==> config.mk <==
export PLATFORM = ihp-sg13g2
export DESIGN_NAME = fmdll_cfg_sequencer
export DESIGN_NICKNAME = d
export VERILOG_FILES = /design/src/rtl/fmdll_cfg_sequencer.sv
export SDC_FILE = /design/constraint.sdc
export NUM_CORES = 1
export LEC_CHECK = 0
export BUFFER_PORTS_ARGS = -buffer_cell sg13g2_buf_2
export CAP_MARGIN = 5
export CORE_MARGIN = 25
export CORE_UTILIZATION = 45
export CTS_CLUSTER_DIAMETER = 40
export DETAILED_ROUTE_END_ITERATION = 10
export PLACE_DENSITY = 0.66
export SLEW_MARGIN = 30
export SYNTH_ARGS = -nofsm -noshare
export SYNTH_HDL_FRONTEND = slang
export SYNTH_SLANG_ARGS = --single-unit
==> constraint.sdc <==
create_clock -name clk_ext -period 3.92 [get_ports clk_ext]
set_clock_uncertainty 0.2 [all_clocks]
set_input_delay 0.588 -clock clk_ext [delete_from_list [all_inputs] [get_ports clk_ext]]
set_output_delay 0.588 -clock clk_ext [all_outputs]
set_load 0.005 [all_outputs]
==> src/rtl/fmdll_cfg_sequencer.sv <==
// rtl/fmdll_cfg_sequencer.sv - FMDLL configuration and lock-qualification sequencer
//
// Initiator side of the FMDLL control interface. A host hands over an M/N
// ratio through a valid/ready handshake. The sequencer then holds the FMDLL
// in reset, applies the ratio, releases reset and qualifies lock. Lock means
// Sel == 2'b00 for LOCK_STABLE consecutive samples. After a lock loss it
// re-qualifies lock without putting the FMDLL back into reset.
//
// Ports
//   clk_ext      in   reference clock, rising edge
//   rst_n        in   asynchronous active-low reset
//   cfg_valid    in   host presents cfg_M / cfg_N
//   cfg_ready    out  config can be accepted (IDLE, LOCKED, FAIL)
//   cfg_M        in   requested divide M
//   cfg_N        in   requested multiply N
//   cfg_err      out  1-cycle pulse on a handshake with M==0 or N==0
//   dll_M        out  M driven to FMDLL
//   dll_N        out  N driven to FMDLL
//   dll_rst_n    out  FMDLL reset, active low
//   dll_sel      in   FMDLL Sel status, same clock domain
//   locked       out  lock qualified and currently held
//   busy         out  in RESET_HOLD or WAIT_LOCK
//   timeout_err  out  sticky lock-timeout flag, cleared by the next accepted config

module fmdll_cfg_sequencer #(
  parameter int RST_HOLD    = 4,
  parameter int LOCK_STABLE = 8,
  parameter int TIMEOUT     = 1000,
  parameter int CW          = 10
) (
  input  logic       clk_ext,
  input  logic       rst_n,
  input  logic       cfg_valid,
  output logic       cfg_ready,
  input  logic [1:0] cfg_M,
  input  logic [3:0] cfg_N,
  output logic       cfg_err,
  output logic [1:0] dll_M,
  output logic [3:0] dll_N,
  output logic       dll_rst_n,
  input  logic [1:0] dll_sel,
  output logic       locked,
  output logic       busy,
  output logic       timeout_err
);

  localparam int SW = $clog2(LOCK_STABLE + 1);

  localparam logic [CW-1:0] HOLD_LAST  = CW'(RST_HOLD - 1);
  localparam logic [CW-1:0] TO_LIMIT   = CW'(TIMEOUT);
  localparam logic [CW-1:0] CNT_MAX    = '1;
  localparam logic [SW-1:0] STAB_LIMIT = SW'(LOCK_STABLE);
  localparam logic [SW-1:0] STAB_MAX   = '1;

  typedef enum logic [2:0] {
    S_IDLE,
    S_RESET_HOLD,
    S_WAIT_LOCK,
    S_LOCKED,
    S_FAIL
  } state_t;

  state_t        state;
  logic [CW-1:0] cnt;
  logic [SW-1:0] stab;

  logic          accept;
  logic          legal;
  logic          sel_ok;
  logic [CW-1:0] cnt_inc;
  logic [SW-1:0] stab_inc;
  logic          lock_hit;
  logic          timeout_hit;

  // cfg_ready is registered, so a handshake can only land in a ready state.
  assign accept = cfg_valid & cfg_ready;
  assign legal  = (cfg_M != 2'b00) && (cfg_N != 4'b0000);
  assign sel_ok = (dll_sel == 2'b00);

  // Saturating increments: neither counter ever wraps.
  assign cnt_inc  = (cnt == CNT_MAX) ? cnt : cnt + 1'b1;
  assign stab_inc = !sel_ok ? '0 : ((stab == STAB_MAX) ? stab : stab + 1'b1);

  // Both thresholds look at the post-increment value. The transition then
  // happens on the same edge as the qualifying sample. Lock is tested
  // first, so it wins a tie with timeout.
  assign lock_hit    = (stab_inc >= STAB_LIMIT);
  assign timeout_hit = (cnt_inc >= TO_LIMIT);

  always_ff @(posedge clk_ext or negedge rst_n) begin
    if (!rst_n) begin
      state       <= S_IDLE;
      cnt         <= '0;
      stab        <= '0;
      dll_M       <= 2'b01;
      dll_N       <= 4'b0001;
      dll_rst_n   <= 1'b0;
      locked      <= 1'b0;
      busy        <= 1'b0;
      timeout_err <= 1'b0;
      cfg_err     <= 1'b0;
      cfg_ready   <= 1'b0;
    end else begin
      cfg_err <= 1'b0;

      // A rejected config only raises cfg_err. Everything else carries on
      // as if no handshake had happened.
      if (accept && !legal) begin
        cfg_err <= 1'b1;
      end

      if (accept && legal) begin
        // Takes priority over whatever the current state would have done,
        // including a lock loss on the same edge.
        state       <= S_RESET_HOLD;
        dll_M       <= cfg_M;
        dll_N       <= cfg_N;
        dll_rst_n   <= 1'b0;
        locked      <= 1'b0;
        timeout_err <= 1'b0;
        cnt         <= '0;
        stab        <= '0;
        busy        <= 1'b1;
        cfg_ready   <= 1'b0;
      end else begin
        case (state)
          S_IDLE: begin
            cfg_ready <= 1'b1;
          end

          S_RESET_HOLD: begin
            // cnt counts 0..RST_HOLD-1. This keeps dll_rst_n low for exactly
            // RST_HOLD cycles after the accept edge.
            if (cnt >= HOLD_LAST) begin
              state     <= S_WAIT_LOCK;
              dll_rst_n <= 1'b1;
              cnt       <= '0;
              stab      <= '0;
            end else begin
              cnt <= cnt_inc;
            end
          end

          S_WAIT_LOCK: begin
            cnt  <= cnt_inc;
            stab <= stab_inc;
            if (lock_hit) begin
              state     <= S_LOCKED;
              locked    <= 1'b1;
              busy      <= 1'b0;
              cfg_ready <= 1'b1;
            end else if (timeout_hit) begin
              state       <= S_FAIL;
              timeout_err <= 1'b1;
              dll_rst_n   <= 1'b0;
              busy        <= 1'b0;
              cfg_ready   <= 1'b1;
            end
          end

          S_LOCKED: begin
            // A lock loss re-qualifies with the FMDLL left running.
            if (!sel_ok) begin
              state     <= S_WAIT_LOCK;
              locked    <= 1'b0;
              busy      <= 1'b1;
              cfg_ready <= 1'b0;
              cnt       <= '0;
              stab      <= '0;
            end
          end

          S_FAIL: begin
            dll_rst_n <= 1'b0;
          end

          default: begin
            state     <= S_IDLE;
            dll_rst_n <= 1'b0;
            locked    <= 1'b0;
            busy      <= 1'b0;
            cfg_ready <= 1'b1;
          end
        endcase
      end
    end
  end

endmodule

==> run metrics, run 1 <==
Avg Cell Area, Syn 15.1 um^2; vias per cell 6.37; cell with the most instances after synthesis dfrbpq_1; mux cell area share after synthesis 0.0247; worst hold slack 0.0884 ns; buffers and inverters on the worst path 3; sequential fraction of the synthesis area 0.484; Final Hold Viols 0; Starting Density 0.484; Reg2Reg Setup Slack 2.29 ns; 1st-iter DRT viols 67; largest net degree at the start of global routing 9; Clock Pin Slew Worst Setup and Hold Paths 0.04 ns; maximum vdd drop 0.00349 V; total negative slack 0 ns; Compound-Gate Fraction of Synth Area 0.183; Final Routed Wirelength 5.35 mm; htree depth 3; Max stage delay cell, worst path nor4_2; first-pass GRT wire length 8.90 mm; Synth-to-Final Area Change 11.2%; Boundary Pins 23; synth warn 1; R2R Path End cnt[1]; unrepaired setup endpoints after global routing no; Min Clock Period, post-route 1.77 ns; Pre-antenna DRT Iters 4; Clk Latency, worst-skew pair 0.22 ns; tap cells 0; vias in the first global route 1514; CTS Sinks 29; FF-to-FF path depth 5; Mapped Nets 205; Total GRT Usage 0.0459; DR WL/cell 23.3 um; post-synth top area share 0.484; Mapped Cells 194; Post-CTS Hold Fix Bufs 0; largest family of logic cells by synthesized area simple AND/OR/NAND/NOR gates; post-synth cell types 28; worst path arrival time 1.66 ns; Rel. slew slack 0.851; final weighted congestion in routability-driven placement 0.489; # setup viols final 0; pins over their fanout limit 0; CTS tree done; GRT overflow 0; Die Area 17100 um^2; mapped cell area 2930 um^2; Worst setup EP type flip-flop; CP Max Fanout 8; fin. max-slew vios 0; share of cells above drive strength 1 0.152; fin nets 240; deepest clock path buffer count 2; #FFs+latches synth 29; DRC 0; Simple-Gate Fraction of Synth Area 0.247; post-route antenna net violation count 0; CP Launch Type input pin; Core Rows 20; # resized after CTS 0; worst flop-to-flop path startpoint cnt[0]; detailed-route via count 1466; die width 131 um; IO Port Bufs 22; fin crit share 0.452; CP top delay family simple AND/OR/NAND/NOR gates; Critical Path RT 3.81 ns; Filler cells 352; hold crit path type flip-flop to flip-flop; synth top area cells dfrbpq_1 (48%), o21ai_1 (7.4%), a21oi_1 (6.2%); hpwl dp 4.26 mm; setup repair bufs after CTS 0; clock buffer count from CTS 9; XOR/XNOR Fraction of Synth Area 0; hold path depth 2; initial antenna violation count 0; Worst path max stage delay 0.19 ns; post-synth top area cell dfrbpq_1; Die H 131 um; leak pwr 187 nW; ant diodes 0; top_reg_cell synth dfrbpq_1; max-cap check violation count 0; Hold Startpoint timeout_err; fmax 564 MHz; post-layout util 0.538; outcome complete, no violations; Worst Hold Endpoint timeout_err; root buf cell buf_4; Crit. Startpoint cfg_N[0]; commonest cells in the synthesized netlist dfrbpq_1 (29), o21ai_1 (24), nand2_1 (23), nor2_1 (22), a21oi_1 (20); worst slew pin tran 0.373 ns; Core ar. 6060 um^2; power density cells 279 nW/um^2; crit-path cells buf_2, nor4_2, nor3_2, nor3_2, buf_1, buf_1, nand4_1, a22oi_1; critical path class input pin to flip-flop
[how the worst max path moves through the flow]
stage | slack (ns) | cells past startpoint | endpoint
after floorplan | 2.24 | 6 | state[2]
after global placement | 1.96 | 7 | cnt[8]
after detailed placement | 1.94 | 8 | cnt[3]
after CTS | 2.17 | 8 | cnt[3]
after global routing | 2.06 | 8 | cnt[3]
final | 2.15 | 8 | cnt[3]
[cell usage in the layout (no fill, tap or decap), types with 5 or more instances in the layout]
cell type,Yosys,routed
nor2_1,22,22
dfrbpq_1,29,29
buf_2,5,22
buf_4,1,9
o21ai_1,24,24
and2_1,5,5
nand3_1,6,6
nand2_1,23,23
buf_1,1,10
a21oi_1,20,20
inv_1,16,19
[area by class of cell]
cell class / instances / area, um^2 / share of cell area
Clock buffer: 9 / 131 / 0.0400
Clock inverter: 3 / 16.3 / 0.00501
Inverter: 16 / 87.1 / 0.0267
Multi-Input combinational cell: 141 / 1340 / 0.409
Sequential cell: 29 / 1420 / 0.435
Timing Repair Buffer: 32 / 272 / 0.0834
[per-stage QoR]
| step | total power [mW] | area, um^2 | setup slack [ns] | instances |
|---|---|---|---|---|
| final | 0.910 | 3260 | 2.15 | 230 |
| after global routing | 0.965 | 3260 | 2.06 | 230 |
| after CTS | 0.919 | 3260 | 2.17 | 230 |
| after detailed placement | 0.761 | 3120 | 1.94 | 218 |
| after global placement | 0.756 | 3120 | 1.96 | 218 |
| after floorplan | 0.683 | 2930 | 2.24 | 194 |
[where the power goes]
part	internal [mW]	switching, mW
clock network	0.0859	0.0690
logic	0.103	0.134
registers	0.489	0.0294
[state kept, by name (all words and copies together) (netlist names)]
name	cells
cnt	10
dll_N	4
stab	4
state	3
dll_M	2
busy	1
cfg_err	1
cfg_ready	1
dll_rst_n	1
locked	1
timeout_err	1
[cell families (layout without fill, tap and decap cells)]
| group | count (synthesis) | count (layout) |
|---|---|---|
| DFF | 29 | 29 |
| and+or+nand+nor | 82 | 82 |
| AOI/OAI and AO/OA | 55 | 55 |
| muxes | 4 | 4 |
| buffers and inverters | 24 | 60 |
[layer usage]
layer / share of wire / global-route usage / wire (um) / vias to the layer above
Metal5: 0 / 0 / 0 / -
Metal4: 0.046 / 0.00367 / 244 / 0
Metal3: 0.44 / 0.0748 / 2360 / 42
Metal2: 0.51 / 0.109 / 2740 / 661
Metal1: - / - / - / 763
[tightest hold or removal path, delay by kind of cell, from the launching register on]
kind               cells  cell delay, ns
AOI/OAI and AO/OA      1            0.04
DFF                    1            0.18
and+or+nand+nor        1            0.04
(Power assumes the default switching activity.)
==> run 2, diff against run 1 <==
Settings changed: ABC_AREA set to 1, PLACE_DENSITY 0.66 to 0.69.
Clock period 3.92 ns to 1.6 ns, I/O delays scaled along.
==> run metrics, run 2 <==
outcome finished with violations; failing checks negative setup slack; synth top area cells dfrbpq_1 (50%), nand2_1 (9.0%), o21ai_1 (7.4%); post-synth cell types 21; Filler cells 336; ant diodes 0; Reg area 1430 um^2; final worst slack -0.0120 ns; DP Cell Count 239; DRC 0; Placed Area 3170 um^2; clock buffer count from CTS 9; CTS Sinks 29; worst slew pin tran 0.283 ns; Core Rows 20; Min Clock Period, post-route 1.61 ns; largest family of logic cells by synthesized area simple AND/OR/NAND/NOR gates; Total GRT Usage 0.0498; Starting Density 0.477; Clock Pin Slew Worst Setup and Hold Paths 0.04 ns; largest net degree at the start of global routing 9; #FFs+latches synth 29; post-synth top area cell dfrbpq_1; mux cell area share after synthesis 0.00639; FF-to-FF path depth 11; synth warn 1; initial antenna violation count 0; sequential fraction of the synthesis area 0.501; Worst Hold Endpoint dll_N[3]; Rel. slew slack 0.887; first-pass GRT wire length 9.11 mm; Synth-to-Final Area Change 22.3%; fin crit share 1.01; Avg Cell Area, Syn 14.3 um^2; Hold Startpoint cfg_N[3]; Top reg by flops cnt; CP Max Fanout 5; post-route antenna net violation count 0; pins over their fanout limit 0; maximum vdd drop 0.00426 V; sequential share of power 0.698; XOR/XNOR Fraction of Synth Area 0.0153; GRT overflow 0; Boundary Pins 23; 1st-iter DRT viols 70; fmax 620 MHz; # setup viols final 2; IO Port Bufs 22; tap cells 0; max-cap check violation count 0; Mapped Cells 198; hpwl dp 4.09 mm; Compound-Gate Fraction of Synth Area 0.154; multi-input logic area 1210 um^2; vias per cell 5.62; Critical Path RT 1.48 ns; fin. max-slew vios 0; worst path arrival time 1.49 ns; max reg flops 10; DR WL/cell 20.2 um; htree depth 3; die width 129 um; clock power share 0.281; post-synth top area share 0.501; deepest clock path buffer count 2; Worst setup EP type flip-flop; Simple-Gate Fraction of Synth Area 0.249; worst flop-to-flop path startpoint cnt[0]; internal power 1.17 mW; Final Routed Wirelength 5.36 mm; power density cells 391 nW/um^2; Psw 0.186 mW; vias in the first global route 1573; root buf cell buf_4; Finished Cell Area 3470 um^2; most frequent cells in the layout inv_1 (35), nand2_1 (35), buf_1 (29), dfrbpq_1 (26), buf_2 (25); Final Hold Viols 0; hold path depth 3; Metal3 routed WL 2.10 mm; sw frac 0.137; Metal4 wire len 147 um; Crit. Startpoint cnt[0]; Die H 129 um; detailed-route via count 1489; Die Area 16700 um^2; Pre-antenna DRT Iters 4; final weighted congestion in routability-driven placement 0.467; Core ar. 5950 um^2; critical path class flip-flop to flip-flop; Metal2 Wirelength 3.11 mm; final non-filler cell total 265; CP Launch Type flip-flop; R2R Path End state[1]; cell with the most instances after synthesis nand2_1; Reg2Reg Setup Slack -0.01 ns; hold crit path type input pin to flip-flop; share of cells above drive strength 1 0.192; leak pwr 170 nW; top_reg_cell synth dfrbpq_1; Mapped Nets 209; CTS tree done; unrepaired setup endpoints after global routing yes; Placement Setup Slack -0.0717 ns; leading registers by flop count cnt: 10 flops, dll_N: 4 flops, stab: 4 flops; Clk Latency, worst-skew pair 0.22 ns; Comb pwr share 0.022; mapped cell area 2840 um^2; fin nets 275; commonest cells in the synthesized netlist nand2_1 (35), inv_1 (32), dfrbpq_1 (29), o21ai_1 (23), nor2_1 (18)
run 2: timing repair:
item                                    in CTS  in global routing
hold endpoints to repair                     3                  0
hold buffers                                 3                  0
pin swaps                                    2                  4
setup buffers                                9                  2
endpoints found under the setup margin       5                 15
resized for setup                            4                  3
run 2: cells by family after synthesis:
logic type                Yosys count
AOI/OAI and AO/OA                  45
muxes                               1
DFF                                29
xor gates and xnor gates            3
and+or+nand+nor                    84
buffers and inverters              36
run 2: power by group through the flow:
stage               Combinational (mW)  Clock (mW)  Sequential, mW
CTS                             0.0295       0.388           0.947
global placement                0.0244           0           0.956
detailed placement              0.0252           0           0.956
global route                    0.0327       0.422           0.946
floorplan                      0.00328           0           0.957
finish                          0.0292       0.381           0.947
run 2: cell type report:
class,count,area share
clock inverter,3,0.00471
multi-input combinational,133,0.350
timing repair buffer,58,0.144
sequential,29,0.411
inverter,33,0.0523
clock buffer,9,0.0377
run 2: worst max-delay path: stages, from the launching register on:
cell and delay (ns):
dfrbpq_2 0.19, nand2_2 0.06, nor3_2 0.09, nand3_1 0.12
nor3_2 0.10, nand3_1 0.09, buf_4 0.10, a21oi_2 0.07
nand3_1 0.16, nand2_2 0.10, nand2_2 0.08, o21ai_1 0.10
run 2: how the worst max path moves through the flow:
stage | end | slack [ns] | cells past startpoint
final | state[1] | -0.01 | 11
after floorplan | state[0] | 0.05 | 12
after detailed placement | state[1] | -0.07 | 10
after CTS | state[1] | -0.009 | 11
after global placement | state[0] | -0.05 | 11
after global routing | state[0] | -0.19 | 12
run 2: layer usage:
| layer | vias to the layer above | track usage | share of wire |
|---|---|---|---|
| Metal1 | 802 | - | - |
| Metal2 | 658 | 0.129 | 0.58 |
| Metal3 | 29 | 0.0742 | 0.39 |
| Metal4 | 0 | 0.00227 | 0.027 |
| Metal5 | - | 0 | 0 |
run 2: through the flow:
stage	hold WS (ns)	TNS (ns)	power [mW]	util
6_report	0.0158	-0.0165	1.36	0.583
3_5_place_dp	0.0834	-0.214	0.981	0.533
5_1_grt	0.00218	-1.08	1.40	0.583
2_1_floorplan	0.0679	0	0.960	-
3_3_place_gp	0.0766	-0.205	0.981	0.533
4_1_cts	0.00946	-0.00934	1.36	0.579
==> run 3, diff against run 2 <==
Settings changed: PLACE_DENSITY 0.69 to 0.81.
==> run metrics, run 3 (synthesized netlist as in run 2, its figures left out) <==
IO Port Bufs 22; Placement Setup Slack -0.00330 ns; CP Launch Type flip-flop; Core ar. 5950 um^2; most frequent cells in the layout nand2_1 (35), inv_1 (34), dfrbpq_1 (28), buf_1 (28); Psw 0.190 mW; die width 129 um; Starting Density 0.477; hpwl dp 4.12 mm; Final Hold Viols 0; Rel. slew slack 0.908; Pre-antenna DRT Iters 4; vias per cell 5.66; Worst path max stage delay 0.20 ns; Synth-to-Final Area Change 21.2%; clock power share 0.283; CTS Sinks 29; Min Clock Period, post-route 1.62 ns; vias in the first global route 1444; 1st-iter DRT viols 68; htree depth 3; ant diodes 0; Top reg by flops cnt; most common cell after layout, fill and taps aside nand2_1; Die H 129 um; # setup viols final 5; CP Max Fanout 5; leak pwr 170 nW; internal power 1.17 mW; deepest clock path buffer count 2; worst slew pin tran 0.230 ns; Final Routed Wirelength 5.46 mm; final worst slack -0.0219 ns; power density cells 396 nW/um^2; worst path arrival time 1.50 ns; max reg flops 10; critical path class flip-flop to flip-flop; pins over their fanout limit 0; Critical Path RT 1.48 ns; DR WL/cell 20.8 um; maximum vdd drop 0.00263 V; post-layout util 0.578; clock buffer count from CTS 9; Clk Latency, worst-skew pair 0.22 ns; Die Area 16700 um^2; CTS tree done; tap cells 0; post-route antenna net violation count 0; initial antenna violation count 0; crit-path cells inv_2, nor3_2, buf_2, nand4_1, nand2_1, nand3_1, a21oi_2, nand3_1, nand2_2, nand2_2, o21ai_1; Comb pwr share 0.021; Total GRT Usage 0.0474; share of cells above drive strength 1 0.179; fin. max-slew vios 0; fin nets 272; Filler cells 340; Clock Pin Slew Worst Setup and Hold Paths 0.04 ns; Max stage delay cell, worst path dfrbpq_1; sw frac 0.139; outcome finished with violations; max-cap check violation count 0; final weighted congestion in routability-driven placement 0.455; GRT overflow 0; fmax 617 MHz; final non-filler cell total 262; root buf cell buf_4; first-pass GRT wire length 8.54 mm; Boundary Pins 23; largest net degree at the start of global routing 9; leading registers by flop count cnt: 10 flops, dll_N: 4 flops, stab: 4 flops; hold crit path type input pin to flip-flop; failing checks negative setup slack; Core Rows 20; Worst setup EP type flip-flop; sequential share of power 0.696; fin crit share 1.01; unrepaired setup endpoints after global routing yes; detailed-route via count 1483; DRC 0; DP Cell Count 242; worst hold slack 0.0128 ns
==> run 3: cell count changes in the layout (fill, tap and decap cells not counted) <==
cell      delta
buf_2        -2
nor2_2       -1
dfrbpq_2     -2
inv_1        -1
dfrbpq_1     +2
inv_2        +1
buf_1        -1
nor2_1       +1
==> run 3: per-stage QoR <==
step,area [um^2],setup TNS (ns),power [mW]
3_3_place_gp,3200,0,0.980
5_1_grt,3440,-0.690,1.41
2_1_floorplan,2840,0,0.960
4_1_cts,3410,0,1.37
6_report,3440,-0.0696,1.36
3_5_place_dp,3200,-0.00330,0.981
==> run 3: power by group through the flow <==
stage               clock [mW]  sequential [mW]  combinational (mW)
floorplan                    0            0.957             0.00328
global placement             0            0.956              0.0243
detailed placement           0            0.956              0.0246
CTS                      0.400            0.946              0.0291
global route             0.430            0.945              0.0320
finish                   0.385            0.946              0.0288
==> run 3: worst max-delay path: cells and delay by family (launching register included) <==
kind | cells | cell delay (ns)
and+or+nand+nor | 7 | 0.73
DFF | 1 | 0.20
AOI/OAI and AO/OA | 2 | 0.19
buffers and inverters | 2 | 0.16
==> run 3: metal layers <==
layer | track usage | wire length (um) | vias to the layer above
Metal1 | - | - | 795
Metal2 | 0.124 | 3220 | 664
Metal3 | 0.0713 | 2080 | 20
Metal4 | 0 | 113 | 4
Metal5 | 0 | 41 | -
==> run 3: worst paths after layout <==
| path | depth (start not counted) | endpoint | from | slack (ns) |
|---|---|---|---|---|
| worst max-delay path | 11 | state[2] | cnt[2] | -0.02 |
| worst min-delay path | 3 | dll_N[3] | cfg_N[3] | 0.01 |
| worst max register to register | 11 | state[2] | cnt[2] | -0.02 |
| worst min register to register | 2 | dll_rst_n | dll_rst_n | 0.09 |
| max in group asynchronous | 2 | cnt[6] | rst_n | 0.82 |
| min in group asynchronous | 1 | cnt[4] | rst_n | 0.07 |
==> run 3: area by class of cell <==
cell class	count	area [um^2]	area share
clock buffer	9	131	0.0380
timing repair buffer	55	475	0.138
clock inverter	3	16.3	0.00475
sequential	29	1420	0.414
multi-input combinational	133	1210	0.352
inverter	33	183	0.0533
==> run 3: timing repair <==
action / in CTS / in global routing
pin swaps: 0 / 4
hold endpoints to repair: 3 / 0
hold buffers: 3 / 0
gates resized for setup: 0 / 4
setup endpoints to repair: 5 / 10
setup buffers: 2 / 4
